This run uses the ASAP7 PDK with modified .lib files. The gates' delay, capacitance and power values were changed, so the results differ from those of the original ASAP7. The other PDK files (.lef, .gds, wire RC) are unchanged.

<file path="config.mk">
export PLATFORM = asap7
export DESIGN_NAME = div_ctrl_flat
export DESIGN_NICKNAME = d
export VERILOG_FILES = /design/src/rtl/div_if.sv /design/src/rtl/div_ctrl.sv /design/src/flat_wrapper.sv
export SDC_FILE = /design/constraint.sdc
export NUM_CORES = 1
export LEC_CHECK = 0
export ABC_AREA = 1
export BUFFER_PORTS_ARGS = -buffer_cell BUFx3_ASAP7_75t_R
export CORE_MARGIN = 1.2
export CORE_UTILIZATION = 62
export CORNER = TC
export CTS_CLUSTER_DIAMETER = 40
export DETAILED_ROUTE_END_ITERATION = 12
export PLACE_DENSITY_LB_ADDON = 0.05
export SLEW_MARGIN = 20
export SYNTH_ARGS = -nofsm -noshare
export SYNTH_HDL_FRONTEND = slang
export SYNTH_SLANG_ARGS = --single-unit
export TC_NLDM_LIB_FILES = /design/modified/asap7sc7p5t_AO_RVT_TT_nldm_211120.lib /design/modified/asap7sc7p5t_INVBUF_RVT_TT_nldm_220122.lib /design/modified/asap7sc7p5t_OA_RVT_TT_nldm_211120.lib /design/modified/asap7sc7p5t_SIMPLE_RVT_TT_nldm_211120.lib /design/modified/asap7sc7p5t_SEQ_RVT_TT_nldm_220123.lib
</file>
<file path="constraint.sdc">
# times in ps, capacitances in fF
create_clock -name clk -period 432 [get_ports clk]
set_clock_uncertainty 15 [all_clocks]
set_input_delay 0 -clock clk [delete_from_list [all_inputs] [get_ports clk]]
set_output_delay 0 -clock clk [all_outputs]
set_load 5 [all_outputs]
</file>
<file path="src/rtl/div_if.sv">
// EX-stage <-> divide controller bus: operands, start/annul request and result/ready return.
// Handshake: start_i rises with operands held stable and stays high until ready_o=1 is seen; ready_o with result_o stays up while start_i is held; dropping start_i retires the result.
interface div_if #(
  parameter int WIDTH = 32
);
  logic                 signed_div_i;
  logic [WIDTH-1:0]     opdata1_i;
  logic [WIDTH-1:0]     opdata2_i;
  logic                 start_i;
  logic                 annul_i;
  logic [2*WIDTH-1:0]   result_o;
  logic                 ready_o;
  logic                 busy_o;
  logic [1:0]           state_dbg;

  modport master (
    output signed_div_i, opdata1_i, opdata2_i, start_i, annul_i,
    input  result_o, ready_o, busy_o, state_dbg
  );

  modport slave (
    input  signed_div_i, opdata1_i, opdata2_i, start_i, annul_i,
    output result_o, ready_o, busy_o, state_dbg
  );
endinterface

</file>
<file path="src/rtl/div_ctrl.sv">
// Radix-2 restoring divide sequencer for DIV/DIVU, WIDTH iterations plus a sign-fix edge.
// Optional DIV_EARLY_OUT_EN: finishes at once when |dividend| < |divisor|.
module div_ctrl #(
  parameter int WIDTH = 32
) (
  input  logic clk,
  input  logic rst,
  div_if.slave bus
);
  localparam int CW = $clog2(WIDTH + 1);

  typedef enum logic [1:0] {
    S_IDLE    = 2'd0,
    S_BY_ZERO = 2'd1,
    S_ON      = 2'd2,
    S_END     = 2'd3
  } state_t;

  state_t             state;
  state_t             state_next;
  logic [WIDTH-1:0]   dividend_q;
  logic [WIDTH-1:0]   divisor_q;
  logic [WIDTH-1:0]   partial_q;
  logic [CW-1:0]      counter_q;
  logic [2*WIDTH-1:0] result_q;
  logic               ready_q;

  logic               op1_neg;
  logic               op2_neg;
  logic [WIDTH-1:0]   mag1;
  logic [WIDTH-1:0]   mag2;
  logic               accept;
  logic               div_zero;
  logic               early_out;
  logic               done;
  logic [WIDTH:0]     shifted;
  logic               no_borrow;
  logic [WIDTH-1:0]   diff;
  logic [WIDTH-1:0]   quot_fix;
  logic [WIDTH-1:0]   rem_fix;

  assign op1_neg  = bus.signed_div_i & bus.opdata1_i[WIDTH-1];
  assign op2_neg  = bus.signed_div_i & bus.opdata2_i[WIDTH-1];
  assign mag1     = op1_neg ? -bus.opdata1_i : bus.opdata1_i;
  assign mag2     = op2_neg ? -bus.opdata2_i : bus.opdata2_i;
  assign accept   = bus.start_i & ~bus.annul_i;
  assign div_zero = (bus.opdata2_i == '0);
  assign done     = (counter_q == CW'(WIDTH));

`ifdef DIV_EARLY_OUT_EN
  assign early_out = ~div_zero & (mag1 < mag2);
`else
  assign early_out = 1'b0;
`endif

  // Shifted partial remainder is below 2*divisor, so the low WIDTH bits of the difference are exact.
  assign shifted   = {partial_q, dividend_q[WIDTH-1]};
  assign no_borrow = (shifted >= {1'b0, divisor_q});
  assign diff      = shifted[WIDTH-1:0] - divisor_q;

  // Sign fix reads the held operands directly rather than stored sign bits.
  assign quot_fix = (op1_neg ^ op2_neg) ? -dividend_q : dividend_q;
  assign rem_fix  = op1_neg ? -partial_q : partial_q;

  always_ff @(posedge clk or posedge rst) begin
    if (rst) state <= S_IDLE;
    else     state <= state_next;
  end

  always_comb begin
    state_next = state;
    case (state)
      S_IDLE: begin
        if (accept) begin
          if (div_zero)       state_next = S_BY_ZERO;
          else if (early_out) state_next = S_END;
          else                state_next = S_ON;
        end
      end
      S_BY_ZERO: state_next = bus.annul_i ? S_IDLE : S_END;
      S_ON: begin
        if (bus.annul_i) state_next = S_IDLE;
        else if (done)   state_next = S_END;
      end
      S_END: begin
        if (!bus.start_i || bus.annul_i) state_next = S_IDLE;
      end
      default: state_next = S_IDLE;
    endcase
  end

  always_comb begin
    bus.busy_o    = (state == S_BY_ZERO) || (state == S_ON);
    bus.state_dbg = state;
    bus.result_o  = result_q;
    bus.ready_o   = ready_q;
  end

  always_ff @(posedge clk or posedge rst) begin
    if (rst) begin
      dividend_q <= '0;
      divisor_q  <= '0;
      partial_q  <= '0;
      counter_q  <= '0;
      result_q   <= '0;
      ready_q    <= 1'b0;
    end else begin
      case (state)
        S_IDLE: begin
          ready_q   <= 1'b0;
          result_q  <= '0;
          counter_q <= '0;
          if (accept && !div_zero) begin
            dividend_q <= mag1;
            divisor_q  <= mag2;
            partial_q  <= '0;
            if (early_out) begin
              result_q <= {bus.opdata1_i, {WIDTH{1'b0}}};
              ready_q  <= 1'b1;
            end
          end
        end
        S_BY_ZERO: begin
          result_q  <= '0;
          counter_q <= '0;
          ready_q   <= ~bus.annul_i;
        end
        S_ON: begin
          if (bus.annul_i) begin
            ready_q   <= 1'b0;
            result_q  <= '0;
            counter_q <= '0;
          end else if (!done) begin
            partial_q  <= no_borrow ? diff : shifted[WIDTH-1:0];
            dividend_q <= {dividend_q[WIDTH-2:0], no_borrow};
            counter_q  <= counter_q + CW'(1);
          end else begin
            result_q <= {rem_fix, quot_fix};
            ready_q  <= 1'b1;
          end
        end
        S_END: begin
          if (!bus.start_i || bus.annul_i) begin
            ready_q  <= 1'b0;
            result_q <= '0;
          end
        end
        default: begin
          ready_q  <= 1'b0;
          result_q <= '0;
        end
      endcase
    end
  end
endmodule

</file>
<file path="src/flat_wrapper.sv">
// flat-port wrapper written by rule: the top's interface ports become plain ports
module div_ctrl_flat 
#(
  parameter int WIDTH = 32
)
  (clk, rst, bus_signed_div_i, bus_opdata1_i, bus_opdata2_i, bus_start_i, bus_annul_i, bus_result_o, bus_ready_o, bus_busy_o, bus_state_dbg);
  div_if #(.WIDTH(WIDTH)) bus_i ();
  input  logic clk;
  input  logic rst;
  input wire logic [$bits(bus_i.signed_div_i)-1:0] bus_signed_div_i;
  input wire logic [$bits(bus_i.opdata1_i)-1:0] bus_opdata1_i;
  input wire logic [$bits(bus_i.opdata2_i)-1:0] bus_opdata2_i;
  input wire logic [$bits(bus_i.start_i)-1:0] bus_start_i;
  input wire logic [$bits(bus_i.annul_i)-1:0] bus_annul_i;
  output wire logic [$bits(bus_i.result_o)-1:0] bus_result_o;
  output wire logic [$bits(bus_i.ready_o)-1:0] bus_ready_o;
  output wire logic [$bits(bus_i.busy_o)-1:0] bus_busy_o;
  output wire logic [$bits(bus_i.state_dbg)-1:0] bus_state_dbg;
  assign bus_i.signed_div_i = bus_signed_div_i;
  assign bus_i.opdata1_i = bus_opdata1_i;
  assign bus_i.opdata2_i = bus_opdata2_i;
  assign bus_i.start_i = bus_start_i;
  assign bus_i.annul_i = bus_annul_i;
  assign bus_result_o = bus_i.result_o;
  assign bus_ready_o = bus_i.ready_o;
  assign bus_busy_o = bus_i.busy_o;
  assign bus_state_dbg = bus_i.state_dbg;
  div_ctrl #(.WIDTH(WIDTH)) u_core (.clk(clk), .rst(rst), .bus(bus_i));
endmodule
</file>
<file path="asap7_excerpts/config.mk">
# Some lines of asap7/config.mk
# A value set with ?= is a default, which the design's own settings replace.
export DONT_USE_CELLS          = *x1p*_ASAP7* *xp*_ASAP7*
export DONT_USE_CELLS          += SDF* ICG*
export PLACE_DENSITY ?= 0.60
export MIN_ROUTING_LAYER       ?= M2
export MIN_CLK_ROUTING_LAYER   ?= M4
export MAX_ROUTING_LAYER       ?= M7
</file>
<file path="asap7_excerpts/tech.lef">
# Some lines of asap7/lef/asap7_tech_1x_201209.lef
LAYER M2
  TYPE ROUTING ;
  DIRECTION HORIZONTAL ;
  WIDTH 0.018 ;
  PITCH 0.045 0.036 ;
END M2
LAYER M3
  TYPE ROUTING ;
  DIRECTION VERTICAL ;
  PITCH 0.036 ;
  WIDTH 0.018 ;
END M3
LAYER M4
  TYPE ROUTING ;
  DIRECTION HORIZONTAL ;
  PITCH 0.048 ;
  WIDTH 0.024 ;
END M4
LAYER M5
  TYPE ROUTING ;
  DIRECTION VERTICAL ;
  PITCH 0.048 ;
  WIDTH 0.024 ;
END M5
LAYER M6
  TYPE ROUTING ;
  DIRECTION HORIZONTAL ;
  PITCH 0.064 ;
  WIDTH 0.032 ;
END M6
LAYER M7
  TYPE ROUTING ;
  DIRECTION VERTICAL ;
  PITCH 0.064 ;
  WIDTH 0.032 ;
  TYPE ROUTING ;
  DIRECTION VERTICAL ;
END M7
# Some lines of asap7/lef/asap7sc7p5t_28_R_1x_220121a.lef
SITE asap7sc7p5t
  CLASS CORE ;
  SIZE 0.054 BY 0.270 ;
END asap7sc7p5t
</file>
<file path="asap7_excerpts/setRC.tcl">
# Some lines of asap7/setRC.tcl
# kohm/um and fF/um, for estimates until the routed wires are extracted.
set_layer_rc -layer M2 -resistance 4.62311E-02 -capacitance 1.84542E-01
set_layer_rc -layer M3 -resistance 3.63251E-02 -capacitance 1.53955E-01
set_layer_rc -layer M4 -resistance 2.03083E-02 -capacitance 1.89434E-01
set_layer_rc -layer M5 -resistance 1.93005E-02 -capacitance 1.71593E-01
set_layer_rc -layer M6 -resistance 1.18619E-02 -capacitance 1.76146E-01
set_layer_rc -layer M7 -resistance 1.25311E-02 -capacitance 1.47030E-01
set_wire_rc -signal -resistance 3.23151E-02 -capacitance 1.73323E-01
set_wire_rc -clock -resistance 5.13971E-02 -capacitance 1.44549E-01
</file>
<file path="asap7_excerpts/modified/cells.lib">
/* modified .lib: these are not the original PDK's values */
/* An excerpt, not the whole library; the values are the modified ones that the flow read. It holds,
   for a selection of cell families, the type with the most total area after synthesis of run 1. It
   also covers part of the worst setup path after synthesis of run 1. Some of that path's arcs have
   their delay table, with only the index points near the path's slews and loads. Of an arc's
   conditions, only those that set its delay on the path are kept. The other tables are samples, cut
   to their first index points. Units and nominal conditions, the same in each file, are given once.
   Everything else is left out. */
/* /design/modified/asap7sc7p5t_AO_RVT_TT_nldm_211120.lib (modified) */
library (asap7sc7p5t_AO_RVT_TT_nldm_211120) {
  delay_model : table_lookup;
  capacitive_load_unit (1,ff);
  leakage_power_unit : "1pW";
  time_unit : "1ps";
  voltage_unit : "1V";
  nom_voltage : 0.7;
  lu_table_template (delay_template_7x7_x1) {
    variable_1 : input_net_transition;
    variable_2 : total_output_net_capacitance;
  }
  cell (AO21x1_ASAP7_75t_R) {
    area : 0.08748;
    leakage_power () {
      value : 99.4931;
    }
    pin (Y) {
      direction : output;
      function : "(A1 * A2) + (B)";
    }
    pin (A1) {
      direction : input;
      capacitance : 0.828477;
      rise_capacitance : 0.828477;
      fall_capacitance : 0.815744;
    }
    pin (A2) {
      direction : input;
      capacitance : 0.84933;
      rise_capacitance : 0.84933;
      fall_capacitance : 0.848719;
    }
    pin (B) {
      direction : input;
      capacitance : 0.850398;
      rise_capacitance : 0.84112;
      fall_capacitance : 0.850398;
    }
  }
  cell (AOI21x1_ASAP7_75t_R) {
    area : 0.11664;
    pin (Y) {
      direction : output;
      function : "(!A1 * !B) + (!A2 * !B)";
      timing () {
        related_pin : "B";
        timing_sense : negative_unate;
        timing_type : combinational;
        when : "(A1 * !A2)";
        cell_fall (delay_template_7x7_x1) {
          index_1 ("10, 20");
          index_2 ("1.44, 2.88");
          values ( \
            "9.18972, 12.5455", \
            "11.988, 15.5843" \
          );
        }
      }
    }
    pin (A1) {
      direction : input;
      capacitance : 1.65765;
      rise_capacitance : 1.63726;
      fall_capacitance : 1.65765;
    }
    pin (A2) {
      direction : input;
      capacitance : 1.4353;
      rise_capacitance : 1.4353;
      fall_capacitance : 1.43407;
    }
    pin (B) {
      direction : input;
      capacitance : 1.69021;
      rise_capacitance : 1.69021;
      fall_capacitance : 1.68728;
    }
  }
}
/* /design/modified/asap7sc7p5t_INVBUF_RVT_TT_nldm_220122.lib (modified) */
library (asap7sc7p5t_INVBUF_RVT_TT_nldm_211120) {
  lu_table_template (delay_template_7x7_x1) {
    variable_1 : input_net_transition;
    variable_2 : total_output_net_capacitance;
  }
  cell (BUFx2_ASAP7_75t_R) {
    area : 0.0729;
    leakage_power () {
      value : 178.718;
    }
    pin (Y) {
      direction : output;
      function : "A";
      timing () {
        related_pin : "A";
        timing_sense : positive_unate;
        timing_type : combinational;
        cell_fall (delay_template_7x7_x1) {
          index_1 ("10, 20");
          index_2 ("5.76, 11.52, 23.04");
          values ( \
            "19.3719, 25.9534, 38.7847", \
            "21.7705, 28.4214, 41.2464" \
          );
        }
      }
    }
    pin (A) {
      direction : input;
      capacitance : 0.657163;
      rise_capacitance : 0.657163;
      fall_capacitance : 0.657103;
    }
  }
  cell (INVx1_ASAP7_75t_R) {
    area : 0.04374;
    leakage_power () {
      value : 48.6009;
    }
    pin (Y) {
      direction : output;
      function : "!A";
      timing () {
        related_pin : "A";
        timing_sense : negative_unate;
        timing_type : combinational;
        cell_fall (delay_template_7x7_x1) {
          index_1 ("20, 40");
          index_2 ("1.44, 2.88");
          values ( \
            "8.02458, 11.041", \
            "10.6936, 14.7499" \
          );
        }
      }
    }
    pin (A) {
      direction : input;
      capacitance : 0.725316;
      rise_capacitance : 0.725316;
      fall_capacitance : 0.724987;
    }
  }
}
/* /design/modified/asap7sc7p5t_OA_RVT_TT_nldm_211120.lib (modified) */
library (asap7sc7p5t_OA_RVT_TT_nldm_211120) {
  lu_table_template (delay_template_7x7_x1) {
    variable_1 : input_net_transition;
    variable_2 : total_output_net_capacitance;
  }
  power_lut_template (power_template_7x7_x1) {
    variable_1 : input_transition_time;
    variable_2 : total_output_net_capacitance;
  }
  cell (OAI21x1_ASAP7_75t_R) {
    area : 0.11664;
    leakage_power () {
      value : 95.2578;
    }
    pin (Y) {
      direction : output;
      function : "(!A1 * !A2) + (!B)";
      timing () {
        related_pin : "A2";
        timing_sense : negative_unate;
        timing_type : combinational;
        cell_rise (delay_template_7x7_x1) {
          index_1 ("10, 20, 40, 80");
          index_2 ("0.72, 1.44, 2.88, 5.76, 11.52");
          values ( \
            "10.0542, 12.5, 17.3576, 26.9761, 46.1441", \
            "12.1761, 14.7995, 19.6562, 29.2832, 48.422", \
            "15.283, 18.4142, 24.0011, 33.8795, 53.1767", \
            "19.6986, 23.5213, 30.55, 42.2299, 62.432" \
          );
        }
      }
      internal_power () {
        related_pin : "B";
        when : "(!A1 * A2)";
        rise_power (power_template_7x7_x1) {
          index_1 ("5, 10, 20");
          index_2 ("0.72, 1.44, 2.88");
          values ( \
            "0.377418, 0.381471, 0.387985", \
            "0.366424, 0.373766, 0.376434", \
            "0.361647, 0.363793, 0.372256" \
          );
        }
      }
    }
    pin (A1) {
      direction : input;
      capacitance : 1.51286;
      rise_capacitance : 1.51286;
      fall_capacitance : 1.49199;
    }
    pin (A2) {
      direction : input;
      capacitance : 1.2954;
      rise_capacitance : 1.2954;
      fall_capacitance : 1.29529;
    }
    pin (B) {
      direction : input;
      capacitance : 1.70094;
      rise_capacitance : 1.69803;
      fall_capacitance : 1.70094;
    }
  }
}
/* /design/modified/asap7sc7p5t_SIMPLE_RVT_TT_nldm_211120.lib (modified) */
library (asap7sc7p5t_SIMPLE_RVT_TT_nldm_211120) {
  lu_table_template (delay_template_7x7_x1) {
    variable_1 : input_net_transition;
    variable_2 : total_output_net_capacitance;
  }
  power_lut_template (power_template_7x7_x1) {
    variable_1 : input_transition_time;
    variable_2 : total_output_net_capacitance;
  }
  cell (AND2x2_ASAP7_75t_R) {
    area : 0.08748;
    leakage_power () {
      value : 229.173;
    }
    pin (Y) {
      direction : output;
      function : "(A * B)";
      timing () {
        related_pin : "B";
        timing_sense : positive_unate;
        timing_type : combinational;
        cell_fall (delay_template_7x7_x1) {
          index_1 ("5, 10, 20");
          index_2 ("1.44, 2.88, 5.76");
          values ( \
            "13.1152, 15.2504, 18.906", \
            "14.2816, 16.4286, 20.0821", \
            "16.817, 18.9501, 22.6137" \
          );
        }
      }
    }
    pin (A) {
      direction : input;
      capacitance : 0.720156;
      rise_capacitance : 0.720156;
      fall_capacitance : 0.700453;
    }
    pin (B) {
      direction : input;
      capacitance : 0.78422;
      rise_capacitance : 0.783777;
      fall_capacitance : 0.78422;
    }
  }
  cell (MAJx2_ASAP7_75t_R) {
    area : 0.13122;
    leakage_power () {
      value : 139.615;
    }
    pin (Y) {
      direction : output;
      function : "(A * B) + (A * C) + (B * C)";
      timing () {
        related_pin : "A";
        timing_sense : positive_unate;
        timing_type : combinational;
        cell_rise (delay_template_7x7_x1) {
          index_1 ("5, 10");
          index_2 ("1.44, 2.88");
          values ( \
            "18.0994, 21.3111", \
            "19.3314, 22.5367" \
          );
        }
      }
    }
    pin (A) {
      direction : input;
      capacitance : 0.663356;
      rise_capacitance : 0.662952;
      fall_capacitance : 0.663356;
    }
    pin (B) {
      direction : input;
      capacitance : 1.25176;
      rise_capacitance : 1.24183;
      fall_capacitance : 1.25176;
    }
    pin (C) {
      direction : input;
      capacitance : 1.0645;
      rise_capacitance : 1.0645;
      fall_capacitance : 1.06358;
    }
  }
  cell (NAND2x1_ASAP7_75t_R) {
    area : 0.08748;
    leakage_power () {
      value : 96.7096;
    }
    pin (Y) {
      direction : output;
      function : "(!A) + (!B)";
      timing () {
        related_pin : "A";
        timing_sense : negative_unate;
        timing_type : combinational;
        cell_rise (delay_template_7x7_x1) {
          index_1 ("10, 20, 40");
          index_2 ("0.72, 1.44, 2.88");
          values ( \
            "9.674, 12.1232, 16.733", \
            "12.6006, 15.0036, 19.6705", \
            "17.0652, 20.2562, 25.7162" \
          );
        }
      }
      internal_power () {
        related_pin : "B";
        rise_power (power_template_7x7_x1) {
          index_1 ("5, 10");
          index_2 ("0.72, 1.44, 2.88");
          values ( \
            "0.195834, 0.203624, 0.209934", \
            "0.18813, 0.194233, 0.201293" \
          );
        }
      }
    }
    pin (A) {
      direction : input;
      capacitance : 1.04959;
      rise_capacitance : 1.04959;
      fall_capacitance : 1.01121;
    }
    pin (B) {
      direction : input;
      capacitance : 1.04975;
      rise_capacitance : 1.04817;
      fall_capacitance : 1.04975;
    }
  }
  cell (NOR2x1_ASAP7_75t_R) {
    area : 0.08748;
    leakage_power () {
      value : 106.682;
    }
    pin (Y) {
      direction : output;
      function : "(!A * !B)";
      timing () {
        related_pin : "B";
        timing_sense : negative_unate;
        timing_type : combinational;
        cell_fall (delay_template_7x7_x1) {
          index_1 ("10, 20, 40");
          index_2 ("1.44, 2.88, 5.76");
          values ( \
            "11.5417, 16.4448, 25.7787", \
            "14.8341, 19.867, 29.299", \
            "19.5744, 26.2043, 36.3938" \
          );
        }
      }
    }
    pin (A) {
      direction : input;
      capacitance : 1.24169;
      rise_capacitance : 1.19504;
      fall_capacitance : 1.24169;
    }
    pin (B) {
      direction : input;
      capacitance : 1.2613;
      rise_capacitance : 1.2613;
      fall_capacitance : 1.25824;
    }
  }
  cell (OR3x1_ASAP7_75t_R) {
    area : 0.08748;
    leakage_power () {
      value : 131.386;
    }
    pin (Y) {
      direction : output;
      function : "(A) + (B) + (C)";
      timing () {
        related_pin : "A";
        timing_sense : positive_unate;
        timing_type : combinational;
        cell_rise (delay_template_7x7_x1) {
          index_1 ("5, 10");
          index_2 ("0.72, 1.44, 2.88");
          values ( \
            "10.9099, 13.4193, 18.1882", \
            "12.2839, 14.7886, 19.565" \
          );
        }
      }
    }
    pin (A) {
      direction : input;
      capacitance : 0.609254;
      rise_capacitance : 0.609254;
      fall_capacitance : 0.607094;
    }
    pin (B) {
      direction : input;
      capacitance : 0.569654;
      rise_capacitance : 0.557995;
      fall_capacitance : 0.569654;
    }
    pin (C) {
      direction : input;
      capacitance : 0.569948;
      rise_capacitance : 0.557202;
      fall_capacitance : 0.569948;
    }
  }
  cell (TIEHIx1_ASAP7_75t_R) {
    area : 0.04374;
    leakage_power () {
      value : 0.675161;
    }
    pin (H) {
      direction : output;
      function : "1";
    }
  }
  cell (XOR2x2_ASAP7_75t_R) {
    area : 0.16038;
    leakage_power () {
      value : 169.899;
    }
    pin (Y) {
      direction : output;
      function : "(A * !B) + (!A * B)";
      timing () {
        related_pin : "B";
        timing_sense : negative_unate;
        timing_type : combinational;
        when : "A";
        cell_rise (delay_template_7x7_x1) {
          index_1 ("40, 80, 160");
          index_2 ("2.88, 5.76");
          values ( \
            "27.0588, 30.7667", \
            "31.8001, 35.5051", \
            "38.6235, 42.335" \
          );
        }
      }
    }
    pin (A) {
      direction : input;
      capacitance : 1.04975;
      rise_capacitance : 0.956628;
      fall_capacitance : 1.04975;
    }
    pin (B) {
      direction : input;
      capacitance : 1.10812;
      rise_capacitance : 1.10812;
      fall_capacitance : 1.09934;
    }
  }
}
/* /design/modified/asap7sc7p5t_SEQ_RVT_TT_nldm_220123.lib (modified) */
library (asap7sc7p5t_SEQ_RVT_TT_nldm_220123) {
  lu_table_template (delay_template_7x7) {
    variable_1 : input_net_transition;
    variable_2 : total_output_net_capacitance;
  }
  power_lut_template (passive_power_template_7x1) {
    variable_1 : input_transition_time;
  }
  cell (DFFASRHQNx1_ASAP7_75t_R) {
    area : 0.37908;
    leakage_power () {
      value : 317.411;
    }
    pin (QN) {
      direction : output;
      function : "IQN";
      timing () {
        related_pin : "CLK";
        timing_sense : non_unate;
        timing_type : rising_edge;
        cell_fall (delay_template_7x7) {
          index_1 ("5, 10");
          index_2 ("1.44, 2.88, 5.76");
          values ( \
            "46.5064, 53.7729, 64.5162", \
            "47.8863, 55.1563, 65.8996" \
          );
        }
      }
    }
    pin (CLK) {
      direction : input;
      capacitance : 0.587882;
      rise_capacitance : 0.587882;
      fall_capacitance : 0.585592;
      internal_power () {
        when : "(!D * !RESETN * !SETN * !QN)";
        rise_power (passive_power_template_7x1) {
          index_1 ("5, 10, 20");
          values ( \
            "0.301726, 0.298442, 0.292928" \
          );
        }
      }
    }
    pin (D) {
      direction : input;
      capacitance : 0.713332;
      rise_capacitance : 0.713332;
      fall_capacitance : 0.709619;
    }
    pin (RESETN) {
      direction : input;
      capacitance : 0.939533;
      rise_capacitance : 0.939533;
      fall_capacitance : 0.936401;
    }
    pin (SETN) {
      direction : input;
      capacitance : 1.3709;
      rise_capacitance : 1.36809;
      fall_capacitance : 1.3709;
    }
    ff (IQN,IQNN) {
      clear : "!SETN";
      clocked_on : "CLK";
      next_state : "!D";
      preset : "!RESETN";
    }
  }
}
</file>
(results with the modified .lib)
Word-level counts from Yosys, hierarchy flattened. Cells that the tools add are included.

Muxes and demuxes: 31. Reductions and logical operators: 15. $add $sub $neg: 6. Eq/ne operators: 11. Div/mod/pow operators: 0. Multipliers: 0. Bitwise gates (word level): 5. Shift-type cells: 0. $lt $le $gt $ge: 1.

Operators with widths (number): two-way mux 32 bit (11); two-way mux 64 bit (3); one-hot mux 64 bit (3 select lines) (1); negation 32 bit (4); one-hot mux 32 bit (2 select lines) (2); greater-or-equal comparator 33 x 32 -> 1 bit (1); logical NOT 32 bit (1); subtractor 32 bit (1); two-way mux 2 bit (6); two-way mux 6 bit (2); one-hot mux 6 bit (2 select lines) (1); one-hot mux 2 bit (4 select lines) (1); adder 6 x 1 -> 6 bit (second input constant) (1); == test 6 bit (second input constant) (1); != test 2 x 1 -> 1 bit (second input constant) (3); AND reduction 2 bit (3); == test 2 bit (second input constant) (2); != test 2 bit (second input constant) (2); one-hot mux 1 bit (4 select lines) (1); AND reduction 4 bit (1); nonzero test 2 bit (2); bitwise AND 1 bit (3); two-way mux 1 bit (3); != test 3 x 2 -> 1 bit (second input constant) (1); other kinds (10) (12).

Flip-flop bits (word level): 169. RAM bits: 0. Word-level logic and storage cells: 76. ROM bits: 0. Bits of input ports: 69. Memories kept: 0. Bits in latches: 0.

Depth between registers and ports, before layout. Gate-level depths: netlist of run 1.

Word-level depth: 6. Gate-level depth with buffers: 15. Mapped depth without buffers: 15.

Least setup slack after synthesis of run 1. OpenSTA, ideal clock, no wires.

Path kind: register -> register. From: register u_core.partial_q[15]. To: register u_core.partial_q[0]. Required time: 397.4 ps. Slack: 103.8 ps. Period minus slack after synthesis: 328.2 ps. Arrival time: 293.5 ps. Setup time: 19.6 ps. Path buffers: 1. Cell stages (with the launch flop): 14. Cells stage by stage: DFFASRHQNx1 -> XOR2x2 -> NOR2x1 -> NAND2x1 -> INVx1 -> AND2x2 -> NAND2x1 -> AOI21x1 -> OAI21x1 -> NAND2x1 -> BUFx2 -> NAND2x1 -> NAND3x1 -> OAI21x1.

Longest elaborated chain between the ends: 5.

RTL lines: from (decl) (RTL line div_ctrl.sv:23) `logic [WIDTH-1:0] partial_q;`; from (signal assigned) (RTL line div_ctrl.sv:134) `partial_q <= no_borrow ? diff : shifted[WIDTH-1:0];`; greater-or-equal comparator 33 x 32 -> 1 bit (RTL line div_ctrl.sv:58) `assign no_borrow = (shifted >= {1'b0, divisor_q});`; two-way mux 32 bit (RTL line div_ctrl.sv:134); two-way mux 32 bit (RTL line div_ctrl.sv:133) `end else if (!done) begin`; two-way mux 32 bit (RTL line div_ctrl.sv:129) `if (bus.annul_i) begin`; one-hot mux 32 bit (2 select lines) (RTL line div_ctrl.sv:108) `case (state)`.

Every way passes these cells. The select of a mux whose other input is x is not followed. A chain may end at the register's enable or synchronous reset.

Worst setup path after layout of run 1.
From: register u_core.partial_q[23]. To: register u_core.partial_q[9].

The elaborated chain is that of the path after synthesis.

Use of the excerpt's cells after synthesis of run 1.
Cells by type: DFFASRHQNx1 (number 169, total area 64.065 um^2); NAND2x1 (number 246, total area 21.520 um^2); OAI21x1 (number 168, total area 19.596 um^2); AND2x2 (number 156, total area 13.647 um^2); XOR2x2 (number 83, total area 13.312 um^2); AO21x1 (number 146, total area 12.772 um^2); INVx1 (number 253, total area 11.066 um^2); NOR2x1 (number 89, total area 7.786 um^2); BUFx2 (number 67, total area 4.884 um^2); AOI21x1 (number 36, total area 4.199 um^2); OR3x1 (number 31, total area 2.712 um^2); MAJx2 (number 3, total area 0.394 um^2); TIEHIx1 (number 1, total area 0.044 um^2); other types (20) (number 337, total area 40.314 um^2); all cells (number 1785, total area 216.309 um^2).

Worst setup path after synthesis of run 1, arc by arc. OpenSTA, ideal clock, no wires.

Path kind: register -> register. Launch clock arrival: 0.0 ps.

Arc by arc: DFFASRHQNx1 (pins CLK to QN, transitions rise to fall, slew at the input 0.0 ps, fanout 6, load 5.69 fF, arc delay 62.9 ps, output arrival 62.9 ps); XOR2x2 (pins B to Y, transitions fall to rise, slew at the input 44.8 ps, fanout 4, load 4.93 fF, arc delay 30.3 ps, output arrival 93.2 ps); NOR2x1 (pins B to Y, transitions rise to fall, slew at the input 15.9 ps, fanout 4, load 3.84 fF, arc delay 21.6 ps, output arrival 114.7 ps); NAND2x1 (pins A to Y, transitions fall to rise, slew at the input 31.2 ps, fanout 2, load 2.42 fF, arc delay 21.4 ps, output arrival 136.1 ps); INVx1 (pins A to Y, transitions rise to fall, slew at the input 25.5 ps, fanout 2, load 1.57 fF, arc delay 9.0 ps, output arrival 145.2 ps); AND2x2 (pins B to Y, transitions fall to fall, slew at the input 9.9 ps, fanout 2, load 1.90 fF, arc delay 15.0 ps, output arrival 160.1 ps); NAND2x1 (pins B to Y, transitions fall to rise, slew at the input 7.9 ps, fanout 1, load 1.69 fF, arc delay 10.8 ps, output arrival 170.9 ps); AOI21x1 (pins B to Y, transitions rise to fall, slew at the input 17.4 ps, fanout 2, load 2.55 fF, arc delay 14.0 ps, output arrival 184.9 ps); OAI21x1 (pins A2 to Y, transitions fall to rise, slew at the input 20.5 ps, fanout 8, load 6.54 fF, arc delay 32.0 ps, output arrival 216.9 ps); NAND2x1 (pins B to Y, transitions rise to fall, slew at the input 54.5 ps, fanout 2, load 1.43 fF, arc delay 14.8 ps, output arrival 231.7 ps); BUFx2 (pins A to Y, transitions fall to fall, slew at the input 17.7 ps, fanout 10, load 10.50 fF, arc delay 26.7 ps, output arrival 258.4 ps); NAND2x1 (pins B to Y, transitions fall to rise, slew at the input 26.6 ps, fanout 1, load 1.37 fF, arc delay 14.6 ps, output arrival 273.0 ps); NAND3x1 (pins A to Y, transitions rise to fall, slew at the input 16.1 ps, fanout 1, load 1.30 fF, arc delay 9.4 ps, output arrival 282.4 ps); OAI21x1 (pins A2 to Y, transitions fall to rise, slew at the input 15.3 ps, fanout 1, load 0.71 fF, arc delay 11.2 ps, output arrival 293.5 ps).

Arrival time: 293.5 ps. Required time: 397.4 ps. Slack: 103.9 ps.

(results with the modified .lib)
==> results of run 1 <==
## how the worst min path moves through the flow
stage / from / to / slack, ps / depth (start not counted)
after detailed placement: rst / u_core.bus.result_o[15] / 4 / 2
after global placement: rst / u_core.bus.result_o[15] / 6 / 2
after global routing: bus_opdata2_i[19] / u_core.divisor_q[19] / 0.3 / 8
after CTS: bus_opdata1_i[12] / u_core.dividend_q[12] / 0.03 / 8
after floorplan: bus_opdata2_i[31] / u_core.divisor_q[31] / -6 / 2
final: rst / u_core.dividend_q[16] / -0.1 / 9
## report_power, final
| part | total, uW | leakage [uW] | switching (uW) | internal [uW] |
|---|---|---|---|---|
| registers | 812 | 0.0287 | 217 | 595 |
| logic | 3360 | 0.191 | 1640 | 1710 |
| clock network | 514 | 0.0105 | 220 | 294 |
| total | 4680 | 0.230 | 2080 | 2600 |
## final cells by class
class                   instances  area (um2)
repair buffers                458        36.5
well taps                     136        3.97
flip-flops and latches        169        64.1
inverters                     253        11.1
clock inverters                 7       0.627
fillers                      1694        78.4
tie cells                     169        7.39
multi-input cells            1282         135
clock buffers                  24        4.97
## synth_stat cells, drive strengths merged
library cell and n:
AND2 156, AND3 87, AND4 13, AND5 5
AO21 146, AO22 7, AO32 31, AOI21 36
AOI22 2, BUF 80, DFFASRHQN 169, FA 1
INV 253, MAJ 3, NAND2 248, NAND3 51
NOR2 90, OA21 52, OAI21 168, OAI22 14
OR2 12, OR3 31, OR4 1, TIEHI 1
XNOR2 45, XOR2 83
## routing by layer
| metal | wire length [um] | vias to the layer above | global-route usage |
|---|---|---|---|
| M3 | 2830 | 1111 | 0.329 |
| M7 | 0 | - | 0 |
| M6 | 0 | 0 | 0 |
| M1 | - | 6746 | - |
| M5 | 116 | 0 | 0.0237 |
| M4 | 509 | 125 | 0.0253 |
| M2 | 1670 | 9575 | 0.299 |
## metrics by stage
step	worst slack, ps	power (uW)	instance area (um2)
final	74.1	4680	264
after global routing	63.4	4810	264
after CTS	80.0	4660	264
after detailed placement	78.2	4000	236
after global placement	83.5	3970	236
after floorplan	65.1	3750	224
## critical path, delay by kind of cell (launching register included)
family | cells | cell delay, ps
AND/OR/NAND/NOR | 5 | 97
buffers and inverters | 1 | 44
flip-flops | 1 | 77
XOR/XNOR | 1 | 31
AO/OA/AOI/OAI | 4 | 56
## cell families (layout without fill, tap and decap cells)
| logic type | count (synthesis) | count (layout) | synth area share |
|---|---|---|---|
| adders and majority gates | 4 | 4 | 0.00276 |
| buffers and inverters | 333 | 742 | 0.0791 |
| xor gates and xnor gates | 128 | 128 | 0.0949 |
| other | 1 | 169 | 0.000202 |
| DFF | 169 | 169 | 0.296 |
| and+or+nand+nor | 694 | 694 | 0.301 |
| AOI/OAI and AO/OA | 456 | 456 | 0.225 |
## sequential cells by signal, indices dropped and copies added, names as in the netlist
signal	flops
u_core.counter_q	6
u_core.bus.result_o	64
u_core.bus.ready_o	1
u_core.bus.state_dbg	2
u_core.partial_q	32
u_core.divisor_q	32
u_core.dividend_q	32
## timing repair
item,CTS,global route
hold buffers,298,1
endpoints found under the hold margin,160,1
setup buffers,0,0
==> metrics.txt, run 1 <==
run status complete, but fails checks; failing checks negative hold slack; maximum VDD drop approximately 8.3 mV; top cell type by total area after synthesis DFFASRHQNx1; Synth Register Bits 169; first-pass GRT wire length about 8.1 mm; core footprint approximately 340 um2; CTS tree built; H-tree levels 4; Max-cap violations 0; area grow syn2layout 21.9%; post-synth top area share 0.296; I/O pin count 137; crit path cell chain XNOR2x2, AND2x2, AND2x2, AND2x2, NAND3x1, OAI21x1, AOI21x1, BUFx3, AND3x1, OAI21x1, OAI21x1; ranking of synthesized cells by area DFFASRHQNx1, NAND2x1, OAI21x1, AND2x2, XOR2x2; R2R Path Start u_core.partial_q[23]; Crit. End Element flip-flop; wire per inst about 2 um; vias in the first global route between 15000 and 20000; Reg clk slew, reported paths about 15 ps; max-slew violations 0; Critical Path End u_core.partial_q[9]; grt ovf 0; area of the die 444 um2; Mapped Area around 220 um2; setup TNS 0 ps; Rows 68; root buf cell BUFx4; drt total wl 5.12 mm; Post-Place Cells about 2200; Crit-path slowest cell DFFASRHQNx1; Die Y between 20 and 25 um; CP arrival slightly below 400 ps; Avg Cell Area, Syn approximately 0.12 um2; Worst-Skew Late Latency roughly 65 ps; initial core utilization 0.632; worst-path fanout max 28; nets about 2400; share of layout cells above drive strength 1 0.359; count of final hold-check violations 1; Least-Margin Pin Slew about 200 ps; sequential share of the synthesized area 0.296; Setup CP Type flip-flop to flip-flop; Min Hold Slack -0.106 ps; CP max stage delay roughly 77 ps; Critical Path RT between 400 and 500 ps; commonest non-fill, non-tap cell in the layout BUFx2; ANT nets after route 0; vias per cell roughly 7; Worst setup startpoint u_core.partial_q[23]; unrepaired setup endpoints after global routing false; post-synthesis cell count 1785; Tcrit/Tclk final 0.829; setup violators final 0; Die X 21.1 um; Reg-to-Reg End u_core.partial_q[9]; GP Congestion 0.644; Min-Delay Path Class input port to asynchronous set/reset pin; R2R cell count 11; CTS max path bufs 2; leading cell types in the layout, fill and taps excluded BUFx2, INVx1, NAND2x1; Leakage about 0.23 uW; IO Port Bufs ~140; clk sinks 169; Syn. warnings 1; largest net degree at the start of global routing 71; initial detailed-routing violation count 326; Netlist cell types 33; DP Wirelength 3.71 mm; f_max 2.79 GHz; via count between 15000 and 20000; Period minus WS final around 360 ps; drt pass-1 iters 4; Worst R2R Setup Slack between 70 and 80 ps; number of remaining DRC errors 0; Pwr Density about 18000 mW/mm2; startpoint types flip-flop; Layout Utilization 0.771; final non-filler cell total between 2000 and 2500; Tot GR Track Use 0.141; Slew headroom 0.382; Inserted Diodes 0; total CTS buffers 17
Power figures use the tool's default switching activity.
==> run 2, diff against run 1 <==
--- a/config.mk
+++ b/config.mk
@@ -5,10 +5,10 @@
 export SDC_FILE = /design/constraint.sdc
 export NUM_CORES = 1
 export LEC_CHECK = 0
-export ABC_AREA = 1
+export ABC_AREA = 0
 export BUFFER_PORTS_ARGS = -buffer_cell BUFx3_ASAP7_75t_R
 export CORE_MARGIN = 1.2
-export CORE_UTILIZATION = 62
+export CORE_UTILIZATION = 55
 export CORNER = TC
 export CTS_CLUSTER_DIAMETER = 40
 export DETAILED_ROUTE_END_ITERATION = 12
==> constraint.sdc (replaced) <==
# times in ps, capacitances in fF
create_clock -name clk -period 300 [get_ports clk]
set_clock_uncertainty 15 [all_clocks]
set_input_delay 0 -clock clk [delete_from_list [all_inputs] [get_ports clk]]
set_output_delay 0 -clock clk [all_outputs]
set_load 5 [all_outputs]
(results with the modified .lib)
==> run 2 against run 1 <==
  * The run ends with negative setup slack unresolved
  * Sequential share of layout area down 0.84 points
  * Via count up 1.6%
  * Count of clock-buffer cells in the layout fell by 3
  * Non-clock buffer count grew 353
  * Synthesized cell count is 21% lower
  * Register-to-register slack worse by 110 ps
  * Total power grew 0.11%
  * Maximum frequency grew 5.6%
  * Critical endpoint is now u_core.partial_q[29]
  * Largest cell class unchanged
  * Highest routed layer unchanged
==> metrics.txt, run 2 <==
run status complete, but fails checks (unchanged); failing checks negative setup slack (was negative hold slack); post-route M2 wirelength 1.91 mm (was 1.67 mm); Synth top cells by count DFFASRHQNx1, INVx1, XNOR2x2 (was INVx1, NAND2x1, DFFASRHQNx1); commonest non-fill, non-tap cell in the layout BUFx3 (was BUFx2); vias per cell 7.26 (was 7.03); worst setup slack after layout -38.8 ps (was 74.1 ps); via count 17800 (was 17600); Least-Margin Pin Slew 122 ps (was 198 ps); Netlist cell types 40 (was 33); post-route cell area 273 um2 (was 264 um2); root buf cell BUFx4 (unchanged); Period minus WS final 339 ps (was 358 ps); FILL cells 1658 (was 1694); post-synthesis xor/xnor area fraction 0.133 (was 0.0949); area grow syn2layout 42.6% (was 21.9%); max-slew violations 0 (unchanged); clk sinks 169 (unchanged); Setup WS pre-CTS -41.6 ps (was 78.2 ps); core footprint 341 um2 (was 342 um2); largest net degree at the start of global routing 55 (was 71); Synth Register Bits 169 (unchanged); CTS max path bufs 2 (unchanged); WL M4 791 um (was 509 um); Mapped Area 192 um2 (was 216 um2); Pwr Density 17200 mW/mm2 (was 17800 mW/mm2); area of the die 444 um2 (about the same); share of layout cells above drive strength 1 0.561 (was 0.359); ANT nets after route 0 (unchanged); Die Y 21.1 um (about the same); Min Hold Slack 4.39 ps (was -0.106 ps); ranking of synthesized cells by area DFFASRHQNx1, XNOR2x2, XOR2x2, AO22x1, OA21x2 (was DFFASRHQNx1, NAND2x1, OAI21x1, AND2x2, XOR2x2); post-synthesis cell count 1402 (was 1785); post-synthesis compound-gate area fraction 0.266 (was 0.225); total CTS buffers 17 (unchanged); Avg Cell Area, Syn 0.137 um2 (was 0.121 um2); Inserted Diodes 0 (unchanged); top cell type by total area after synthesis DFFASRHQNx1 (unchanged); Main synth FF type DFFASRHQNx1 (unchanged); CP arrival 370 ps (was 387 ps); Syn. warnings 1 (unchanged); setup violators final 35 (was 0); worst-path fanout max 8 (was 28); Multi-input gate area 117 um2 (was 135 um2); total power 4690 uW (was 4680 uW); f_max 2.95 GHz (was 2.79 GHz); vias in the first global route 15900 (was 16300); CTS tree built (unchanged); leading cell types in the layout, fill and taps excluded BUFx3, BUFx2, DFFASRHQNx1, TIEHIx1, INVx1 (was BUFx2, INVx1, NAND2x1); Die X 21.1 um (about the same); IO Port Bufs 136 (unchanged); Max-cap violations 0 (unchanged); I/O pin count 137 (unchanged); Tcrit/Tclk final 1.13 (was 0.829); wire per inst 2.20 um (was 2.05 um); FF/Latch Area 64.1 um2 (unchanged); sequential share of the synthesized area 0.335 (was 0.296); FFs w/ async S/R, synth 1.00 (unchanged); first-pass GRT wire length 8.22 mm (was 8.08 mm); initial core utilization 0.562 (was 0.632); Setup CP Type flip-flop to flip-flop (unchanged); startpoint types flip-flop (unchanged); post-synth top area share 0.335 (was 0.296); M3 WL 2.57 mm (was 2.83 mm); largest family of logic cells by synthesized area compound AO/OA/AOI/OAI gates (was simple AND/OR/NAND/NOR gates); Crit. End Element flip-flop (unchanged); DP Area 239 um2 (was 236 um2); Post-Place Cells 2087 (was 2168); Min-Delay Path Class input port to flip-flop (was input port to asynchronous set/reset pin); max reg flops 64 (unchanged); Rows 68 (unchanged); Tot GR Track Use 0.145 (was 0.141); initial detailed-routing violation count 494 (was 326); maximum VDD drop 6.48 mV (was 8.33 mV); Reg clk slew, reported paths 14 ps (was 15 ps); final non-filler cell total 2458 (was 2498); Slew headroom 0.620 (was 0.382); Critical Path RT 331 ps (was 461 ps); H-tree levels 4 (unchanged); Worst-Skew Late Latency 64 ps (was 65 ps); number of remaining DRC errors 0 (unchanged); GP Congestion 0.607 (was 0.644); nets 2379 (was 2420); unrepaired setup endpoints after global routing true (was false); simple-gate share of the synthesized area 0.192 (was 0.301); drt pass-1 iters 6 (was 4); count of final hold-check violations 0 (was 1); grt ovf 0 (unchanged); count leader, synth DFFASRHQNx1 (was INVx1); Adder-Cell Fraction of Synth Area 0.00860 (was 0.00276); DP Wirelength 3.78 mm (was 3.71 mm); drt total wl 5.40 mm (was 5.12 mm); Leakage 0.291 uW (was 0.230 uW)
==> run 2: cell count changes in the layout (fill, tap and decap cells not counted), sizes merged, moves of 54 or more <==
cell | previous run | this run
BUF | 482 | 832
NAND2 | 248 | 85
INV | 260 | 131
OAI21 | 168 | 44
NOR2 | 90 | 4
AND2 | 156 | 71
AO22 | 7 | 69
AO21 | 146 | 85
XNOR2 | 45 | 101
OA211 | 0 | 54
==> run 2: metal layers <==
| metal | vias to the layer above | global-route usage | part of all wire |
|---|---|---|---|
| M7 | - | 0 | 0 |
| M4 | 127 | 0.0318 | 0.15 |
| M3 | 1364 | 0.284 | 0.48 |
| M5 | 0 | 0.0254 | 0.022 |
| M6 | 0 | 0 | 0 |
| M1 | 6633 | - | - |
| M2 | 9709 | 0.369 | 0.35 |
==> run 2: final timing paths <==
check	startpoint	endpoint	slack, ps	cells past startpoint
setup / recovery	u_core.partial_q[6]	u_core.partial_q[29]	-39	11
hold / removal	bus_opdata1_i[29]	u_core.dividend_q[29]	4	8
setup reg to reg	u_core.partial_q[6]	u_core.partial_q[29]	-39	11
hold reg to reg	u_core.bus.result_o[43]	u_core.bus.result_o[43]	39	2
max in group asynchronous	rst	u_core.partial_q[7]	184	11
min in group asynchronous	rst	u_core.bus.result_o[44]	5	9
==> run 2: stage by stage <==
step,TNS [ps],util
after floorplan,-4812,-
after global placement,-3200,0.702
after detailed placement,-3322,0.702
after CTS,-999,0.790
after global routing,-1250,0.801
final,-1050,0.801
==> run 2: area by class of cell <==
class,instances,area share
clock buffer,21,0.0167
clock inverter,11,0.00651
inverter,123,0.0200
multi-input combinational,1018,0.427
sequential,169,0.235
tap,136,0.0145
tie,169,0.0271
timing repair buffer,811,0.253
==> run 2: report_power, final <==
part,total [uW],switching (uW),internal [uW],leakage [uW]
Clock,753,342,411,0.0104
Sequential,960,171,789,0.0295
Combinational,2970,1220,1750,0.251
==> run 2: critical path, stage by stage, from the launching register on <==
cell and delay, ps:
DFFASRHQNx1 57, XNOR2x2 24, AND2x2 15, AO32x1 27
AO221x1 34, OA21x2 26, OA21x2 28, AOI21x1 20
BUFx3 17, BUFx6f 14, AO22x2 21, AO31x2 21
==> run 2: what timing repair did <==
action | in CTS | in global routing
hold buffers | 300 | 0
gates resized for setup | 12 | 18
setup buffers | 10 | 21
pin swaps | 28 | 17
setup endpoints to repair | 42 | 58
hold endpoints to repair | 248 | 0
gates cloned | 2 | 4
==> run 2: cells by family after synthesis <==
logic type	after synthesis
buffers and inverters	214
xor gates and xnor gates	159
adders and majority gates	12
other	1
and+or+nand+nor	404
AOI/OAI and AO/OA	443
DFF	169
